$ cat src/rtl/speed_level_ctrl_pkg.sv
// Shared constants, ramp FSM state type and gear/duty helper functions for the
// speed-level controller and the gear 7-seg driver.
package speed_pkg;

  localparam int MAX_LEVEL   = 15;
  localparam int GEAR_STEP   = 2;
  localparam int DUTY_STEP   = 16;
  localparam int RAMP_TICKS  = 4;
  localparam int DECAY_TICKS = 200;

  typedef enum logic [1:0] {
    HOLD      = 2'd0,
    RAMP_UP   = 2'd1,
    RAMP_DOWN = 2'd2
  } ramp_state_t;

  function automatic logic [3:0] gear_ceiling(input logic [2:0] g);
    int c;
    if (g == 3'd0) begin
      c = 0;
    end else begin
      c = 1 + GEAR_STEP * (int'(g) - 1);
      if (c > MAX_LEVEL) c = MAX_LEVEL;
    end
    return 4'(c);
  endfunction

  function automatic logic [7:0] level_to_duty(input logic [4:0] lvl);
    int d;
    d = int'(lvl) * DUTY_STEP;
    if (d > 255) d = 255;
    return 8'(d);
  endfunction

endpackage

$ cat src/rtl/speed_level_ctrl_if.sv
// Pulse/gear inputs and level/duty outputs of the speed-level controller.
interface speed_level_ctrl_if;
  logic       tick_1khz;
  logic       accel_pulse;
  logic       decel_pulse;
  logic [2:0] gear_sw;
  logic [3:0] speed_level;
  logic [3:0] max_level;
  logic       overspeed;
  logic       limit_beep;
  logic [7:0] duty_cmd;
  logic       ramp_busy;

  modport master (
    output tick_1khz, accel_pulse, decel_pulse, gear_sw,
    input  speed_level, max_level, overspeed, limit_beep, duty_cmd, ramp_busy
  );

  modport slave (
    input  tick_1khz, accel_pulse, decel_pulse, gear_sw,
    output speed_level, max_level, overspeed, limit_beep, duty_cmd, ramp_busy
  );
endinterface

$ cat src/rtl/speed_level_ctrl_duty_ramp.sv
// Slews the servo duty command one count per RAMP_TICKS ticks toward the target.
import speed_pkg::*;

module duty_ramp (
  input  logic       clk_50mhz,
  input  logic       rst,
  input  logic       i_tick,
  input  logic [7:0] i_duty_tgt,
  output logic [7:0] o_duty_cmd,
  output logic       o_ramp_busy
);
  localparam int CW = $clog2(RAMP_TICKS);
  localparam logic [CW-1:0] TICK_LAST = CW'(RAMP_TICKS - 1);

  ramp_state_t   r_state, w_state_next;
  logic [7:0]    r_duty, w_duty_next, w_duty_step;
  logic [CW-1:0] r_tick_cnt, w_tick_next;
  logic          w_up;

  assign w_up        = i_duty_tgt > r_duty;
  assign w_duty_step = w_up ? r_duty + 8'd1 : r_duty - 8'd1;

  always_ff @(posedge clk_50mhz) begin
    if (rst) begin
      r_state    <= HOLD;
      r_duty     <= 8'd0;
      r_tick_cnt <= '0;
    end else begin
      r_state    <= w_state_next;
      r_duty     <= w_duty_next;
      r_tick_cnt <= w_tick_next;
    end
  end

  always_comb begin
    w_state_next = r_state;
    w_duty_next  = r_duty;
    w_tick_next  = r_tick_cnt;
    case (r_state)
      HOLD: begin
        w_tick_next = '0;
        if (i_duty_tgt > r_duty)      w_state_next = RAMP_UP;
        else if (i_duty_tgt < r_duty) w_state_next = RAMP_DOWN;
      end
      default: begin
        if (i_duty_tgt == r_duty) begin
          w_state_next = HOLD;
          w_tick_next  = '0;
        end else begin
          // Direction follows the live target; the tick phase survives a reversal.
          w_state_next = w_up ? RAMP_UP : RAMP_DOWN;
          if (i_tick) begin
            if (r_tick_cnt == TICK_LAST) begin
              w_tick_next = '0;
              w_duty_next = w_duty_step;
              if (w_duty_step == i_duty_tgt) w_state_next = HOLD;
            end else begin
              w_tick_next = r_tick_cnt + 1'b1;
            end
          end
        end
      end
    endcase
  end

  assign o_duty_cmd  = r_duty;
  assign o_ramp_busy = (r_state != HOLD);
endmodule

$ cat src/rtl/speed_level_ctrl.sv
// Speed level register with gear ceiling, limit beep and engine-brake decay;
// feeds the duty ramp that drives the servo PWM.
import speed_pkg::*;

module speed_level_ctrl (
  input  logic clk_50mhz,
  input  logic rst,
  speed_level_ctrl_if.slave bus
);
  localparam int DW = $clog2(DECAY_TICKS);
  localparam logic [DW-1:0] DECAY_LAST = DW'(DECAY_TICKS - 1);

  logic [4:0]    r_level, w_level_next;
  logic [3:0]    r_max;
  logic          r_beep, w_beep_next;
  logic [DW-1:0] r_decay_cnt, w_decay_next;
  logic [4:0]    w_max5;
  logic          w_overspeed, w_acc_only, w_dec_only;
  logic [7:0]    w_duty_tgt;

  assign w_max5      = {1'b0, r_max};
  assign w_overspeed = r_level > w_max5;
  assign w_acc_only  = bus.accel_pulse & ~bus.decel_pulse;
  assign w_dec_only  = bus.decel_pulse & ~bus.accel_pulse;

  always_comb begin
    w_level_next = r_level;
    w_beep_next  = 1'b0;
    w_decay_next = r_decay_cnt;
    if (w_acc_only) begin
      if (r_level < w_max5) w_level_next = r_level + 5'd1;
      else                  w_beep_next  = 1'b1;
    end else if (w_dec_only) begin
      if (r_level != 5'd0) w_level_next = r_level - 5'd1;
      else                 w_beep_next  = 1'b1;
    end
    // Overspeed implies level >= 1, so a decel and a decay step never both apply.
    if (!w_overspeed) begin
      w_decay_next = '0;
    end else if (w_dec_only) begin
      w_decay_next = '0;
    end else if (bus.tick_1khz) begin
      if (r_decay_cnt == DECAY_LAST) begin
        w_decay_next = '0;
        w_level_next = r_level - 5'd1;
      end else begin
        w_decay_next = r_decay_cnt + 1'b1;
      end
    end
  end

  always_ff @(posedge clk_50mhz) begin
    if (rst) begin
      r_level     <= 5'd0;
      r_max       <= 4'd0;
      r_beep      <= 1'b0;
      r_decay_cnt <= '0;
    end else begin
      r_level     <= w_level_next;
      r_max       <= gear_ceiling(bus.gear_sw);
      r_beep      <= w_beep_next;
      r_decay_cnt <= w_decay_next;
    end
  end

  assign w_duty_tgt      = level_to_duty(r_level);
  assign bus.speed_level = r_level[3:0];
  assign bus.max_level   = r_max;
  assign bus.overspeed   = w_overspeed;
  assign bus.limit_beep  = r_beep;

  duty_ramp u_duty_ramp (
    .clk_50mhz   (clk_50mhz),
    .rst         (rst),
    .i_tick      (bus.tick_1khz),
    .i_duty_tgt  (w_duty_tgt),
    .o_duty_cmd  (bus.duty_cmd),
    .o_ramp_busy (bus.ramp_busy)
  );
endmodule
$ cat src/flat_wrapper.sv
// flat-port wrapper written by rule: the top's interface ports become plain ports
module speed_level_ctrl_flat 
  (clk_50mhz, rst, bus_tick_1khz, bus_accel_pulse, bus_decel_pulse, bus_gear_sw, bus_speed_level, bus_max_level, bus_overspeed, bus_limit_beep, bus_duty_cmd, bus_ramp_busy);
  speed_level_ctrl_if bus_i ();
  input  logic clk_50mhz;
  input  logic rst;
  input wire logic [$bits(bus_i.tick_1khz)-1:0] bus_tick_1khz;
  input wire logic [$bits(bus_i.accel_pulse)-1:0] bus_accel_pulse;
  input wire logic [$bits(bus_i.decel_pulse)-1:0] bus_decel_pulse;
  input wire logic [$bits(bus_i.gear_sw)-1:0] bus_gear_sw;
  output wire logic [$bits(bus_i.speed_level)-1:0] bus_speed_level;
  output wire logic [$bits(bus_i.max_level)-1:0] bus_max_level;
  output wire logic [$bits(bus_i.overspeed)-1:0] bus_overspeed;
  output wire logic [$bits(bus_i.limit_beep)-1:0] bus_limit_beep;
  output wire logic [$bits(bus_i.duty_cmd)-1:0] bus_duty_cmd;
  output wire logic [$bits(bus_i.ramp_busy)-1:0] bus_ramp_busy;
  assign bus_i.tick_1khz = bus_tick_1khz;
  assign bus_i.accel_pulse = bus_accel_pulse;
  assign bus_i.decel_pulse = bus_decel_pulse;
  assign bus_i.gear_sw = bus_gear_sw;
  assign bus_speed_level = bus_i.speed_level;
  assign bus_max_level = bus_i.max_level;
  assign bus_overspeed = bus_i.overspeed;
  assign bus_limit_beep = bus_i.limit_beep;
  assign bus_duty_cmd = bus_i.duty_cmd;
  assign bus_ramp_busy = bus_i.ramp_busy;
  speed_level_ctrl u_core (.clk_50mhz(clk_50mhz), .rst(rst), .bus(bus_i));
endmodule
$ cat config.mk
export PLATFORM = asap7
export DESIGN_NAME = speed_level_ctrl_flat
export DESIGN_NICKNAME = d
export VERILOG_FILES = /design/src/rtl/speed_level_ctrl_pkg.sv /design/src/rtl/speed_level_ctrl_if.sv /design/src/rtl/speed_level_ctrl_duty_ramp.sv /design/src/rtl/speed_level_ctrl.sv /design/src/flat_wrapper.sv
export SDC_FILE = /design/constraint.sdc
export NUM_CORES = 1
export LEC_CHECK = 0
export ABC_AREA = 1
export BUFFER_PORTS_ARGS = -buffer_cell BUFx2_ASAP7_75t_R
export CORE_AREA = 2 2 14.3 14.5
export CORNER = TC
export CTS_CLUSTER_DIAMETER = 50
export DETAILED_ROUTE_END_ITERATION = 7
export DIE_AREA = 0 0 16.3 16.5
export SLEW_MARGIN = 5
export SYNTH_ARGS = -nofsm -noshare
export SYNTH_HDL_FRONTEND = slang
export SYNTH_SLANG_ARGS = --single-unit
$ cat constraint.sdc
# times in ps, capacitances in fF
create_clock -name clk_50mhz -period 510 [get_ports clk_50mhz]
set_clock_uncertainty 20 [all_clocks]
set_input_delay 102 -clock clk_50mhz [delete_from_list [all_inputs] [get_ports clk_50mhz]]
set_output_delay 102 -clock clk_50mhz [all_outputs]
set_load 1 [all_outputs]
Word-level counts from Yosys, hierarchy flattened. Cells that the tools add are included.

Register bits: 30. Input bits: 8. Output and inout port bits: 19. Word-level logic and storage cells: 66.

$add $sub $neg: 8. Order comparisons: 6. Equal/unequal tests: 5. Multiplexer cells: 25. Bitwise gates (word level): 7. Reduce and logical (&&, ||, !) cells: 8.

Operators by type and width (number): 2-to-1 mux 5 bit (8); greater-than comparator 32 x 5 -> 1 bit (second input constant) (1); 2-to-1 mux 8 bit (3); 2-to-1 mux 2 bit (9); adder 8 x 1 -> 8 bit (second input constant) (2); equality test 8 bit (2); greater-than comparator 9 x 8 -> 1 bit (second input constant) (1); equality test 8 bit (second input constant) (1); greater-than comparator 8 bit (1); < comparator 8 bit (1); subtractor 8 x 1 -> 8 bit (second input constant) (1); adder 2 x 5 -> 6 bit (first input constant) (1); OR reduction 3 bit (2); adder 5 x 1 -> 5 bit (second input constant) (1); greater-than comparator 5 x 4 -> 1 bit (1); < comparator 5 x 4 -> 1 bit (1); NOT 1 bit (5); nonzero test 5 bit (1); subtractor 5 x 1 -> 5 bit (second input constant) (1); 2-to-1 mux 1 bit (4); 2-to-1 mux 4 bit (1); AND reduction 4 bit (1); subtractor 3 x 1 -> 4 bit (second input constant) (1); zero test 3 bit (1); 7 further kinds (8).

Longest topological paths before layout. Gate-level depths: netlist of run 1.

Depth in word-level cells: 10. Gate-level depth with buffers: 17. Depth with buffers taken out: 16.

Hierarchy. From an unflattened synthesis of run 1, not the netlist that was laid out.

Cell total of the unflattened synthesis: 405. Area total of the unflattened synthesis: 46.408 µm².

By module, submodules not included: duty_ramp (instances 1, cells each 214, area each 24.378 µm², sequential area each 3.499 µm²); speed_level_ctrl (instances 1, cells each 191, area each 22.030 µm², sequential area each 5.249 µm²).

Worst setup path after synthesis of run 1. No wires, ideal clock.

Kind: flip-flop to flip-flop. Start point: register u_core.r_level[4]. End point: register u_core.u_duty_ramp.r_state[1]. Data arrival time: 428.4 ps. Data required time: 469.1 ps. Path slack: 40.7 ps. Stages on the path, launching flop included: 17. Path through: DFFHQNx1 NAND2x2 XOR2x1 NOR2x2 AOI21x1 OAI21x1 NAND2x2 FAx1 AOI21x1 NAND2x1 OAI21x1 INVx2 NAND2x1 AOI21x1 NOR2x1 NOR2x1 AOI21x1.

Word-level cells in the longest chain between the ends: 10.

Ends and longest elaborated chain: start, declared (line speed_level_ctrl.sv:13) `logic [4:0] r_level, w_level_next;`; start signal, assigned (line speed_level_ctrl.sv:59) `r_level <= w_level_next;`; greater-than comparator 9 x 8 -> 1 bit (*) (line speed_level_ctrl_pkg.sv:31) `if (d > 255) d = 255;`; 2-to-1 mux 8 bit (*) (line speed_level_ctrl_pkg.sv:31); greater-than comparator 8 bit (line speed_level_ctrl_duty_ramp.sv:20, speed_level_ctrl_duty_ramp.sv:42); 2-to-1 mux 8 bit (line speed_level_ctrl_duty_ramp.sv:21) `assign w_duty_step = w_up ? r_duty + 8'd1 : r_duty - 8'd1;`; equality test 8 bit (line speed_level_ctrl_duty_ramp.sv:56) `if (w_duty_step == i_duty_tgt) w_state_next = HOLD;`; 2-to-1 mux 2 bit (line speed_level_ctrl_duty_ramp.sv:56); 2-to-1 mux 2 bit (line speed_level_ctrl_duty_ramp.sv:53) `if (r_tick_cnt == TICK_LAST) begin`; 2-to-1 mux 2 bit (line speed_level_ctrl_duty_ramp.sv:52) `if (i_tick) begin`; 2-to-1 mux 2 bit (line speed_level_ctrl_duty_ramp.sv:46) `if (i_duty_tgt == r_duty) begin`; 2-to-1 mux 2 bit (line speed_level_ctrl_duty_ramp.sv:39) `case (r_state)`; end signal, assigned (line speed_level_ctrl_duty_ramp.sv:29) `r_state <= w_state_next;`; end, declared (line speed_level_ctrl_duty_ramp.sv:15) `ramp_state_t r_state, w_state_next;`.

Every way passes the cells marked *; elsewhere a longest branch is shown, timed or not. A chain may end at the register's enable or synchronous reset.

Final worst setup path of run 1. Ends and elaborated chain as after synthesis.

==> run metrics, run 1 <==
GR Util All Layers=around 3.5%; Die ar.=269 sq um; Leak=between 40 and 50 nW; Wirelength per Cell=roughly 1.7 um; critical path class=register to register; Worst Hold Class=input port to register; clock slew at reported path FFs=22 ps; Setup crit end kind=register; Root Buffer=BUFx4; Longest Clk Path Bufs=2; CTS tree=done; Worst R2R Setup Slack=roughly 21 ps; GR Util M3=under 10%; Die Wd=around 16 um; Slew HR=63.8%; syn nets=between 300 and 400; Largest stage delay, worst path=about 75 ps; Max-Cap Viols=0; largest area contributor in the netlist=DFFHQNx1; # nets final=~360; min cycle time layout=between 400 and 500 ps; Synth area leaders=DFFHQNx1, NAND2x1, AOI21x1, NOR2x1, INVx1; RSZ-0062 raised after global routing=no; Worst EP required=about 540 ps; I/O pin total=27; drt drc=0; r2r worst-path depth=17; Achievable Freq=2040 MHz; crit-path leading delay family=simple AND/OR/NAND/NOR gates; Gate Count Post-Synth=between 300 and 400; GR Overflow Total=0; Buf/Inv on CP=3; synth warn=1; Stages on worst setup path=17; IO buf count=26; Setup WS post-layout=21.0 ps; vias per cell=5.84; GP Congestion=0.584; largest net degree at the start of global routing=15; clock latency on the worst-skew pair=55 ps; vias in the first global route=2470; M2 Track Usage GR=approximately 7.7%; main combinational cell family by area after synthesis=simple AND/OR/NAND/NOR gates; DP HPWL=622 um; synthesized area per cell=0.114 sq um; Synth top area share=23.6%; Global Route M4 Usage=under 10%; DP Worst Slack=between 10 and 15 ps; Simple-Gate Fraction of Synth Area=35.8%; PnR Total Power=0.000281 W; first-pass GRT wire length=1.21 mm; post-synthesis sequential area ratio=between 20% and 30%; Pwr Density=around 6600 mW/mm^2; die height=between 15 and 20 um; global route hottest layer=M2; r2r startpoint=u_core.r_level[4]; Synth Flop Type=DFFHQNx1; crit path max fanout=10; outcome=complete, no violations; Finish-stage setup viols=0; final worst-path cycle share=a little over nine tenths; crit start category=register; share of layout cells above drive strength 1=between 30% and 40%; Layout Utilization=between 20% and 30%; routed via count=2592; synth unique cells=36; complex-gate fraction of the synthesized area=between 20% and 30%; Post-synth ARST share=0%; Final ANT Viol Nets=0; cts bufs inserted=5; crit-path cells=BUFx6f -> NAND2x2 -> NOR2x1 -> NOR2x2 -> NAND3x2 -> OAI21x1 -> NAND2x2 -> BUFx3 -> XOR2x2 -> NAND2x1 -> OAI21x1 -> INVx2 -> NAND2x1 -> AOI21x1 -> NOR2x1 -> NOR2x1 -> AOI21x1; Worst-Margin Slew=116 ps; most used cell along the critical path=NOR2x1; Critical Path AT=between 500 and 600 ps; clock sinks=30; DR pass1 iterations=4; Initial Util=around a quarter; Layout area overhead=14.6%; most instantiated cells after synthesis=INVx1, NAND2x1, DFFHQNx1, NOR2x1, AOI21x1; TNS Setup=0 ps; CORE AREA=about 150 sq um; critical path endpoint=u_core.u_duty_ramp.r_state[1]; initial DRC count=36; Post-Syn Area=37.0 sq um; worst r2r dst=u_core.u_duty_ramp.r_state[1]; CP max stage cell=DFFHQNx2; Max Slew Vio Count=0; CP startpoint=u_core.r_level[4]; site row count=45; Fin. Hold Viols=0; H-tree depth=2; peak supply drop=0.00177 V; most numerous cell in the Yosys netlist=INVx1; hold_ws=42.7 ps; post-synthesis adder-cell area fraction=less than 1%; post-synthesis xor/xnor area fraction=about 7%; final WL=around 750 um; ANT cells=0; #FFs+latches synth=30
## flip-flops by register name, summed over array words and instances, names as in the netlist
register and count:
u_core.bus.limit_beep 1, u_core.bus.max_level 4, u_core.r_decay_cnt 8, u_core.r_level 5
u_core.u_duty_ramp.o_duty_cmd 8, u_core.u_duty_ramp.r_state 2, u_core.u_duty_ramp.r_tick_cnt 2
## metal layers
metal	routed length (um)	up-vias
M7	0	-
M6	0	0
M5	20	0
M4	67	22
M3	352	110
M2	306	1376
M1	-	1084
## worst min path at each step
stage                     depth (start not counted)                        startpoint  slack (ps)                               end
after floorplan                                   1  u_core.u_duty_ramp.o_duty_cmd[1]          43  u_core.u_duty_ramp.o_duty_cmd[1]
final                                             2                    bus_gear_sw[2]          43           u_core.bus.max_level[3]
after detailed placement                          2             u_core.r_decay_cnt[0]          45             u_core.r_decay_cnt[0]
after global routing                              2                    bus_gear_sw[2]          41           u_core.bus.max_level[3]
after CTS                                         2                    bus_gear_sw[2]          42           u_core.bus.max_level[3]
after global placement                            2             u_core.r_decay_cnt[0]          45             u_core.r_decay_cnt[0]
## through the flow
stage          area (sq um)  instances
2_1_floorplan          37.0        326
6_report               42.4        444
3_3_place_gp           40.9        435
3_5_place_dp           40.9        435
4_1_cts                42.3        443
5_1_grt                42.4        444
## kinds of logic after synthesis
group | Yosys count
DFF | 30
and+or+nand+nor | 132
adders and majority gates | 1
buffers and inverters | 71
AOI/OAI and AO/OA | 76
xor gates and xnor gates | 16
## layout by cell type, fill, tap and decap left out, types with 6 or more instances in the layout
cell      instances
DFFHQNx1         29
NAND3x1           7
INVx2             7
BUFx2            26
AO21x1           16
BUFx3             6
AND2x2           10
NOR2x1           30
XOR2x2           13
OA21x2           16
INVx1            49
AND3x1           17
NAND2x1          38
AOI21x1          24
OAI21x1          15
NAND2x2           6
OR3x1             8
## layout make-up
class                           count  area, sq um
Fill cell                         660          106
Multi-Input combinational cell    225         24.3
Tap cell                           90         2.62
Inverter                           58         2.71
Clock buffer                        7         1.39
Clock inverter                      1       0.0729
Sequential cell                    30         8.76
Timing Repair Buffer               33         2.57
## repair_timing
item                       4_1_cts  5_1_grt
setup buffers                    0        1
hold buffers                     0        0
setup endpoints to repair        0        3
resized for setup                0        1
## power by group
group | switching, W | internal (W) | leakage [nW] | total, W
clock | 0.0000288 | 0.0000574 | 2.11 | 0.0000862
combinational | 0.0000697 | 0.0000475 | 31.3 | 0.000117
sequential | 0.00000332 | 0.0000742 | 6.68 | 0.0000775
total | 0.000102 | 0.000179 | 40.1 | 0.000281
No activity file was read; power rests on OpenSTA's default activity.
==> inputs of run 2 (changes only) <==
--- a/config.mk
+++ b/config.mk
@@ -12,6 +12,7 @@
 export CTS_CLUSTER_DIAMETER = 50
 export DETAILED_ROUTE_END_ITERATION = 7
 export DIE_AREA = 0 0 16.3 16.5
+export MAX_ROUTING_LAYER = M5
 export SLEW_MARGIN = 5
 export SYNTH_ARGS = -nofsm -noshare
 export SYNTH_HDL_FRONTEND = slang
==> run 2 against run 1 <==
Against the previous run:
- count of clock-buffer cells in the layout fell by 1
- die area did not move
- fmax fell by 0.11%
- critical endpoint is now u_core.u_duty_ramp.o_duty_cmd[7]
- first-iteration DRC count did not move
- core utilization fell by 0.53 points
- worst setup slack got worse by 0.55 ps
- final cell count fell by 0.23%
- register-to-register slack barely moved
- global-route usage rose by 1.2 points
- flip-flop and latch count did not move
- via count rose by 0.93%
==> run metrics, run 2 (synthesis results as in run 1) <==
final worst-path cycle share=96.0% (+0.11 points); highest-count cells in the layout ignoring fill and taps=INVx1, NAND2x1, NOR2x1, DFFHQNx1, BUFx2; RSZ-0062 raised after global routing=no; clock latency on the worst-skew pair=55 ps (about the same); ANT cells=0 (unchanged); Pwr Density=5860 mW/mm^2 (-12%); DP HPWL=632 um (+1.6%); vias per cell=5.91 (+1.2%); crit start category=register; Max Slew Vio Count=0 (unchanged); CTS tree=done; hold_buf cts=0 (unchanged); Critical Path AT=513 ps (about the same); min cycle time layout=490 ps (+0.546 ps); Worst Hold Class=input port to register; die height=16.5 um (unchanged); share of layout cells above drive strength 1=29.7% (-0.48 points); DP Worst Slack=22.7 ps (+9.37 ps); vias in the first global route=2462 (-0.32%); Worst EP required=533 ps (-2 ps); peak supply drop=0.00120 V (-32%); IO buf count=26 (unchanged); Fin. Hold Viols=0 (unchanged); Layout Utilization=28.1% (-0.53 points); clock sinks=30 (unchanged); Achievable Freq=2040 MHz (-0.11%); outcome=complete, no violations; routed via count=2616 (+0.93%); Worst-Margin Slew=117 ps (+0.892 ps); critical path class=register to register; Layout area overhead=12.4%; r2r worst-path depth=15 (-2); fin cells=443 (-0.23%); final WL=762 um (+2.0%); Die ar.=269 sq um (unchanged); Max-Cap Viols=0 (unchanged); I/O pin total=27 (unchanged); CTS-repair resized insts=0 (unchanged); GP Congestion=0.674 (+15%); TNS Setup=0 ps (unchanged); largest net degree at the start of global routing=15 (unchanged); crit path max fanout=10 (unchanged); Final ANT Viol Nets=0 (unchanged); Finish-stage setup viols=0 (unchanged); Wirelength per Cell=1.72 um (+2.2%); GR Util All Layers=4.69% (+1.2 points); Root Buffer=BUFx4; most common cell after layout, fill and taps aside=INVx1; H-tree depth=2 (unchanged); Filler cells=702 (+6.4%); number of instances in the placed design=435 (unchanged); initial DRC count=36 (unchanged); # nets final=361 (-0.28%); first-pass GRT wire length=1.24 mm (+3.2%); Setup crit end kind=register; PnR Total Power=0.000244 W (-13%); cts bufs inserted=5 (unchanged); site row count=45 (unchanged); Leak=38.7 nW (-3.5%); Die Wd=16.3 um (unchanged); CORE AREA=148 sq um (unchanged); drt drc=0 (unchanged); Setup Buffers After CTS=0 (unchanged); WHS Path Cells=2 (unchanged); Setup WS post-layout=20.4 ps (-0.546 ps); GR Overflow Total=0 (unchanged); clock slew at reported path FFs=22 ps (about the same); Initial Util=25.0% (unchanged); Longest Clk Path Bufs=2 (unchanged); Slew HR=63.5% (-0.28 points); DR pass1 iterations=3 (-1)
run 2: cell types whose count changed in the layout (fill, tap and decap cells not counted):
cell / before / now
BUFx4f: 0 / 1
DFFHQNx1: 29 / 30
DFFHQNx2: 1 / 0
INVx3: 2 / 3
BUFx3: 6 / 5
BUFx24: 2 / 0
run 2: metal layers:
metal | GRT usage [%] | vias to the layer above | wire length, um
M7 | - | - | 0
M6 | - | 0 | 0
M5 | 0.764 | 0 | 18
M4 | 1.36 | 18 | 64
M3 | 7.33 | 120 | 368
M2 | 7.95 | 1396 | 311
M1 | - | 1082 | -
run 2: worst paths after layout:
path	startpoint	to	slack, ps
worst max-delay path	u_core.r_level[4]	u_core.u_duty_ramp.o_duty_cmd[7]	20
worst min-delay path	bus_gear_sw[2]	u_core.bus.max_level[3]	43
worst max register to register	u_core.r_level[4]	u_core.u_duty_ramp.o_duty_cmd[7]	20
worst min register to register	u_core.r_decay_cnt[0]	u_core.r_decay_cnt[0]	46
run 2: report_power, final:
group	leakage [nW]	switching, W	internal (W)	total [W]
combinational	31.1	0.0000695	0.0000465	0.000116
clock	0.887	0.0000275	0.0000229	0.0000504
sequential	6.62	0.00000323	0.0000742	0.0000775
total	38.7	0.000100	0.000144	0.000244
run 2: worst max-delay path: stages, from the launching register on:
cell and delay, ps:
DFFHQNx1 74, BUFx6f 37, NAND2x2 25, NOR2x2 20, NOR2x2 16, NAND3x2 14, OAI21x1 36, NAND2x2 18
BUFx3 32, XOR2x2 48, NAND2x1 20, OAI21x1 29, INVx2 17, AOI21x1 18, OR3x1 20, AND3x2 27
run 2: through the flow:
| stage | hold slack, ps | instance area [sq um] |
|---|---|---|
| after floorplan | 43.1 | 37.0 |
| after global placement | 45.2 | 40.9 |
| after detailed placement | 45.7 | 40.9 |
| after CTS | 41.6 | 41.6 |
| after global routing | 40.6 | 41.6 |
| final | 42.6 | 41.6 |
run 2: final cells by class:
type | instances | area, sq um | area share (%)
multi-input cells | 225 | 24.3 | 58.4
flip-flops and latches | 30 | 8.75 | 21.0
inverters | 58 | 2.71 | 6.51
well taps | 90 | 2.62 | 6.30
repair buffers | 32 | 2.48 | 5.95
clock buffers | 6 | 0.627 | 1.51
clock inverters | 2 | 0.146 | 0.350
==> inputs of run 3 (changes only) <==
--- a/config.mk
+++ b/config.mk
@@ -7,13 +7,15 @@
 export LEC_CHECK = 0
 export ABC_AREA = 1
 export BUFFER_PORTS_ARGS = -buffer_cell BUFx2_ASAP7_75t_R
-export CORE_AREA = 2 2 14.3 14.5
+export CORE_AREA = 2 2 14.3 17.6
 export CORNER = TC
 export CTS_CLUSTER_DIAMETER = 50
 export DETAILED_ROUTE_END_ITERATION = 7
-export DIE_AREA = 0 0 16.3 16.5
+export DIE_AREA = 0 0 16.3 19.6
 export MAX_ROUTING_LAYER = M5
 export SLEW_MARGIN = 5
 export SYNTH_ARGS = -nofsm -noshare
 export SYNTH_HDL_FRONTEND = slang
+export SYNTH_HIERARCHICAL = 1
+export SYNTH_MINIMUM_KEEP_SIZE = 0
 export SYNTH_SLANG_ARGS = --single-unit
==> run 3 against run 2 <==
Against the previous run:
- worst setup slack improved by 5.0 ps
- cell area grew 27%
- non-clock buffer count up 13
- critical endpoint is now u_core/u_duty_ramp/o_duty_cmd[6]
- total power rose by 140%
- clock power rose by 52%
- critical path type unchanged
- final cell count up 26%
- die area up 19%
- first-iteration DRC count rose by 17%
- wire length is 22% higher
==> run metrics, run 3 <==
outcome=complete, no violations; final worst-path cycle share=95.0% (-0.98 points); CTS-repair resized insts=0 (unchanged); clock slew at reported path FFs=21 ps (about the same); Gate Count Post-Synth=405 (+24%); CTS tree=done; most common cell after layout, fill and taps aside=INVx1; Leak=47.9 nW (+24%); GP Congestion=0.582 (-14%); share of layout cells above drive strength 1=30.9% (+1.2 points); Synth top area share=18.9% (-4.8 points); Slew HR=73.9% (+10 points); #FFs+latches synth=30 (unchanged); highest-count cells in the layout ignoring fill and taps=INVx1, NAND2x1, AOI21x1, NOR2x1, OAI21x1; drt drc=0 (unchanged); Max-Cap Viols=0 (unchanged); DR pass1 iterations=3 (unchanged); crit start category=register; ANT cells=0 (unchanged); Wirelength per Cell=1.66 um (-3.2%); largest net degree at the start of global routing=15 (unchanged); DP Worst Slack=17.2 ps (-5.55 ps); Setup WS post-layout=25.4 ps (+4.99 ps); Post-Syn Area=46.4 sq um (+25%); GR Overflow Total=0 (unchanged); crit path max fanout=5 (-5); most instantiated cells after synthesis=INVx1, NAND2x1, AOI21x1; Setup crit end kind=register; post-synthesis adder-cell area fraction=0.723% (+0.17 points); Final ANT Viol Nets=0 (unchanged); H-tree depth=2 (unchanged); vias per cell=5.69 (-3.6%); GR Util All Layers=4.73% (+0.043 points); Finish-stage setup viols=0 (unchanged); post-synthesis sequential area ratio=18.9% (-4.8 points); first-pass GRT wire length=1.51 mm (+22%); multi-input logic area=32.3 sq um (+33%); I/O pin total=27 (unchanged); Longest Clk Path Bufs=2 (unchanged); synth unique cells=37 (+2.8%); Layout area overhead=13.7%; Worst EP required=534 ps (about the same); DP HPWL=788 um (+25%); most numerous cell in the Yosys netlist=INVx1; initial DRC count=42 (+17%); Pwr Density=10900 mW/mm^2 (+87%); final WL=927 um (+22%); critical path class=register to register; clock latency on the worst-skew pair=56 ps (about the same); complex-gate fraction of the synthesized area=25.0% (+2.7 points); # nets final=451 (+25%); vias in the first global route=3222 (+31%); Worst-Margin Slew=83.4 ps (-33.4 ps); Synth Flop Type=DFFHQNx1; Worst Hold Class=input port to register; Die ar.=319 sq um (+19%); Fin. Hold Viols=0 (unchanged); synth warn=34 (+33); min cycle time layout=485 ps (-4.99 ps); RSZ-0062 raised after global routing=no; TNS Setup=0 ps (unchanged); peak supply drop=0.00218 V (+81%); Achievable Freq=2060 MHz (+1.0%); Post-synth ARST share=0% (unchanged); Sequential Area=8.75 sq um (unchanged); CORE AREA=188 sq um (+27%); Critical Path AT=508 ps (-4 ps); post-synthesis xor/xnor area fraction=9.74% (+2.8 points); Synth area leaders=DFFHQNx1, NAND2x1, AOI21x1, OAI21x1, XOR2x2; Filler cells=900 (+28%); syn nets=414 (+24%); clock sinks=30 (unchanged); die height=19.6 um (+19%); site row count=57 (+27%); main combinational cell family by area after synthesis=simple AND/OR/NAND/NOR gates; routed via count=3170 (+21%); Initial Util=24.7% (-0.26 points); Simple-Gate Fraction of Synth Area=34.2% (-1.5 points); Root Buffer=BUFx4; IO buf count=26 (unchanged); Max Slew Vio Count=0 (unchanged); Die Wd=16.3 um (unchanged); cts bufs inserted=5 (unchanged); synthesized area per cell=0.115 sq um (+0.91%); largest area contributor in the netlist=DFFHQNx1
[run 3: through the flow]
stage | cells | hold WS [ps] | total power [W] | instance area, sq um | utilization (%)
floorplan | 405 | 43.3 | 0.000455 | 46.4 | -
global placement | 544 | 45.3 | 0.000485 | 51.0 | 27.2
global route | 557 | 43.5 | 0.000602 | 52.8 | 28.1
detailed placement | 544 | 46.8 | 0.000487 | 51.0 | 27.2
CTS | 552 | 43.3 | 0.000563 | 52.3 | 27.9
finish | 557 | 44.7 | 0.000577 | 52.8 | 28.1
[run 3: what timing repair did]
action	4_1_cts	5_1_grt
setup buffers	0	5
hold buffers	0	0
setup endpoints to repair	0	2
[run 3: critical path: stages (launching register included)]
cell	delay, ps
DFFHQNx1	55
BUFx3	25
AND2x2	24
INVx2	17
XNOR2x2	44
NOR2x2	18
NAND3x2	15
NOR2x1	20
AOI21x1	19
FAx1	31
INVx1	32
AOI21x1	27
NAND2x1	15
NOR2x1	23
INVx1	20
AOI21x1	19
OR3x1	20
AND3x1	23
[run 3: final cells by class]
class                           instances  share of cell area [%]
Clock buffer                            8                    2.40
Tap cell                              114                    6.30
Multi-Input combinational cell        289                    61.3
Timing Repair Buffer                   45                    6.74
Inverter                               71                    6.66
Sequential cell                        30                    16.6
[run 3: final timing paths]
check / from / cells past startpoint / end / slack, ps
max reg2reg: u_core/r_level[4] / 17 / u_core/u_duty_ramp/o_duty_cmd[6] / 25
min reg2reg: u_core/u_duty_ramp/r_tick_cnt[0] / 2 / u_core/u_duty_ramp/r_tick_cnt[0] / 47
max: u_core/r_level[4] / 17 / u_core/u_duty_ramp/o_duty_cmd[6] / 25
min: bus_gear_sw[2] / 2 / u_core/bus.max_level[3] / 45
[run 3: logic make-up after synthesis]
| group | Yosys count |
|---|---|
| DFF | 30 |
| adders and majority gates | 2 |
| AOI/OAI and AO/OA | 103 |
| xor gates and xnor gates | 28 |
| and+or+nand+nor | 156 |
| buffers and inverters | 86 |
[run 3: report_power, final]
part           switching [W]  internal, W
logic               0.000250     0.000164
clock network      0.0000276    0.0000489
registers         0.00000474    0.0000821
total               0.000283     0.000295
[run 3: routing by layer]
| layer | global-route usage, % | wire length [um] | up-vias |
|---|---|---|---|
| M1 | - | - | 1354 |
| M2 | 7.32 | 355 | 1710 |
| M3 | 8.01 | 495 | 91 |
| M4 | 1.36 | 61 | 15 |
| M5 | 0.788 | 14 | 0 |
| M6 | - | 0 | 0 |
| M7 | - | 0 | - |
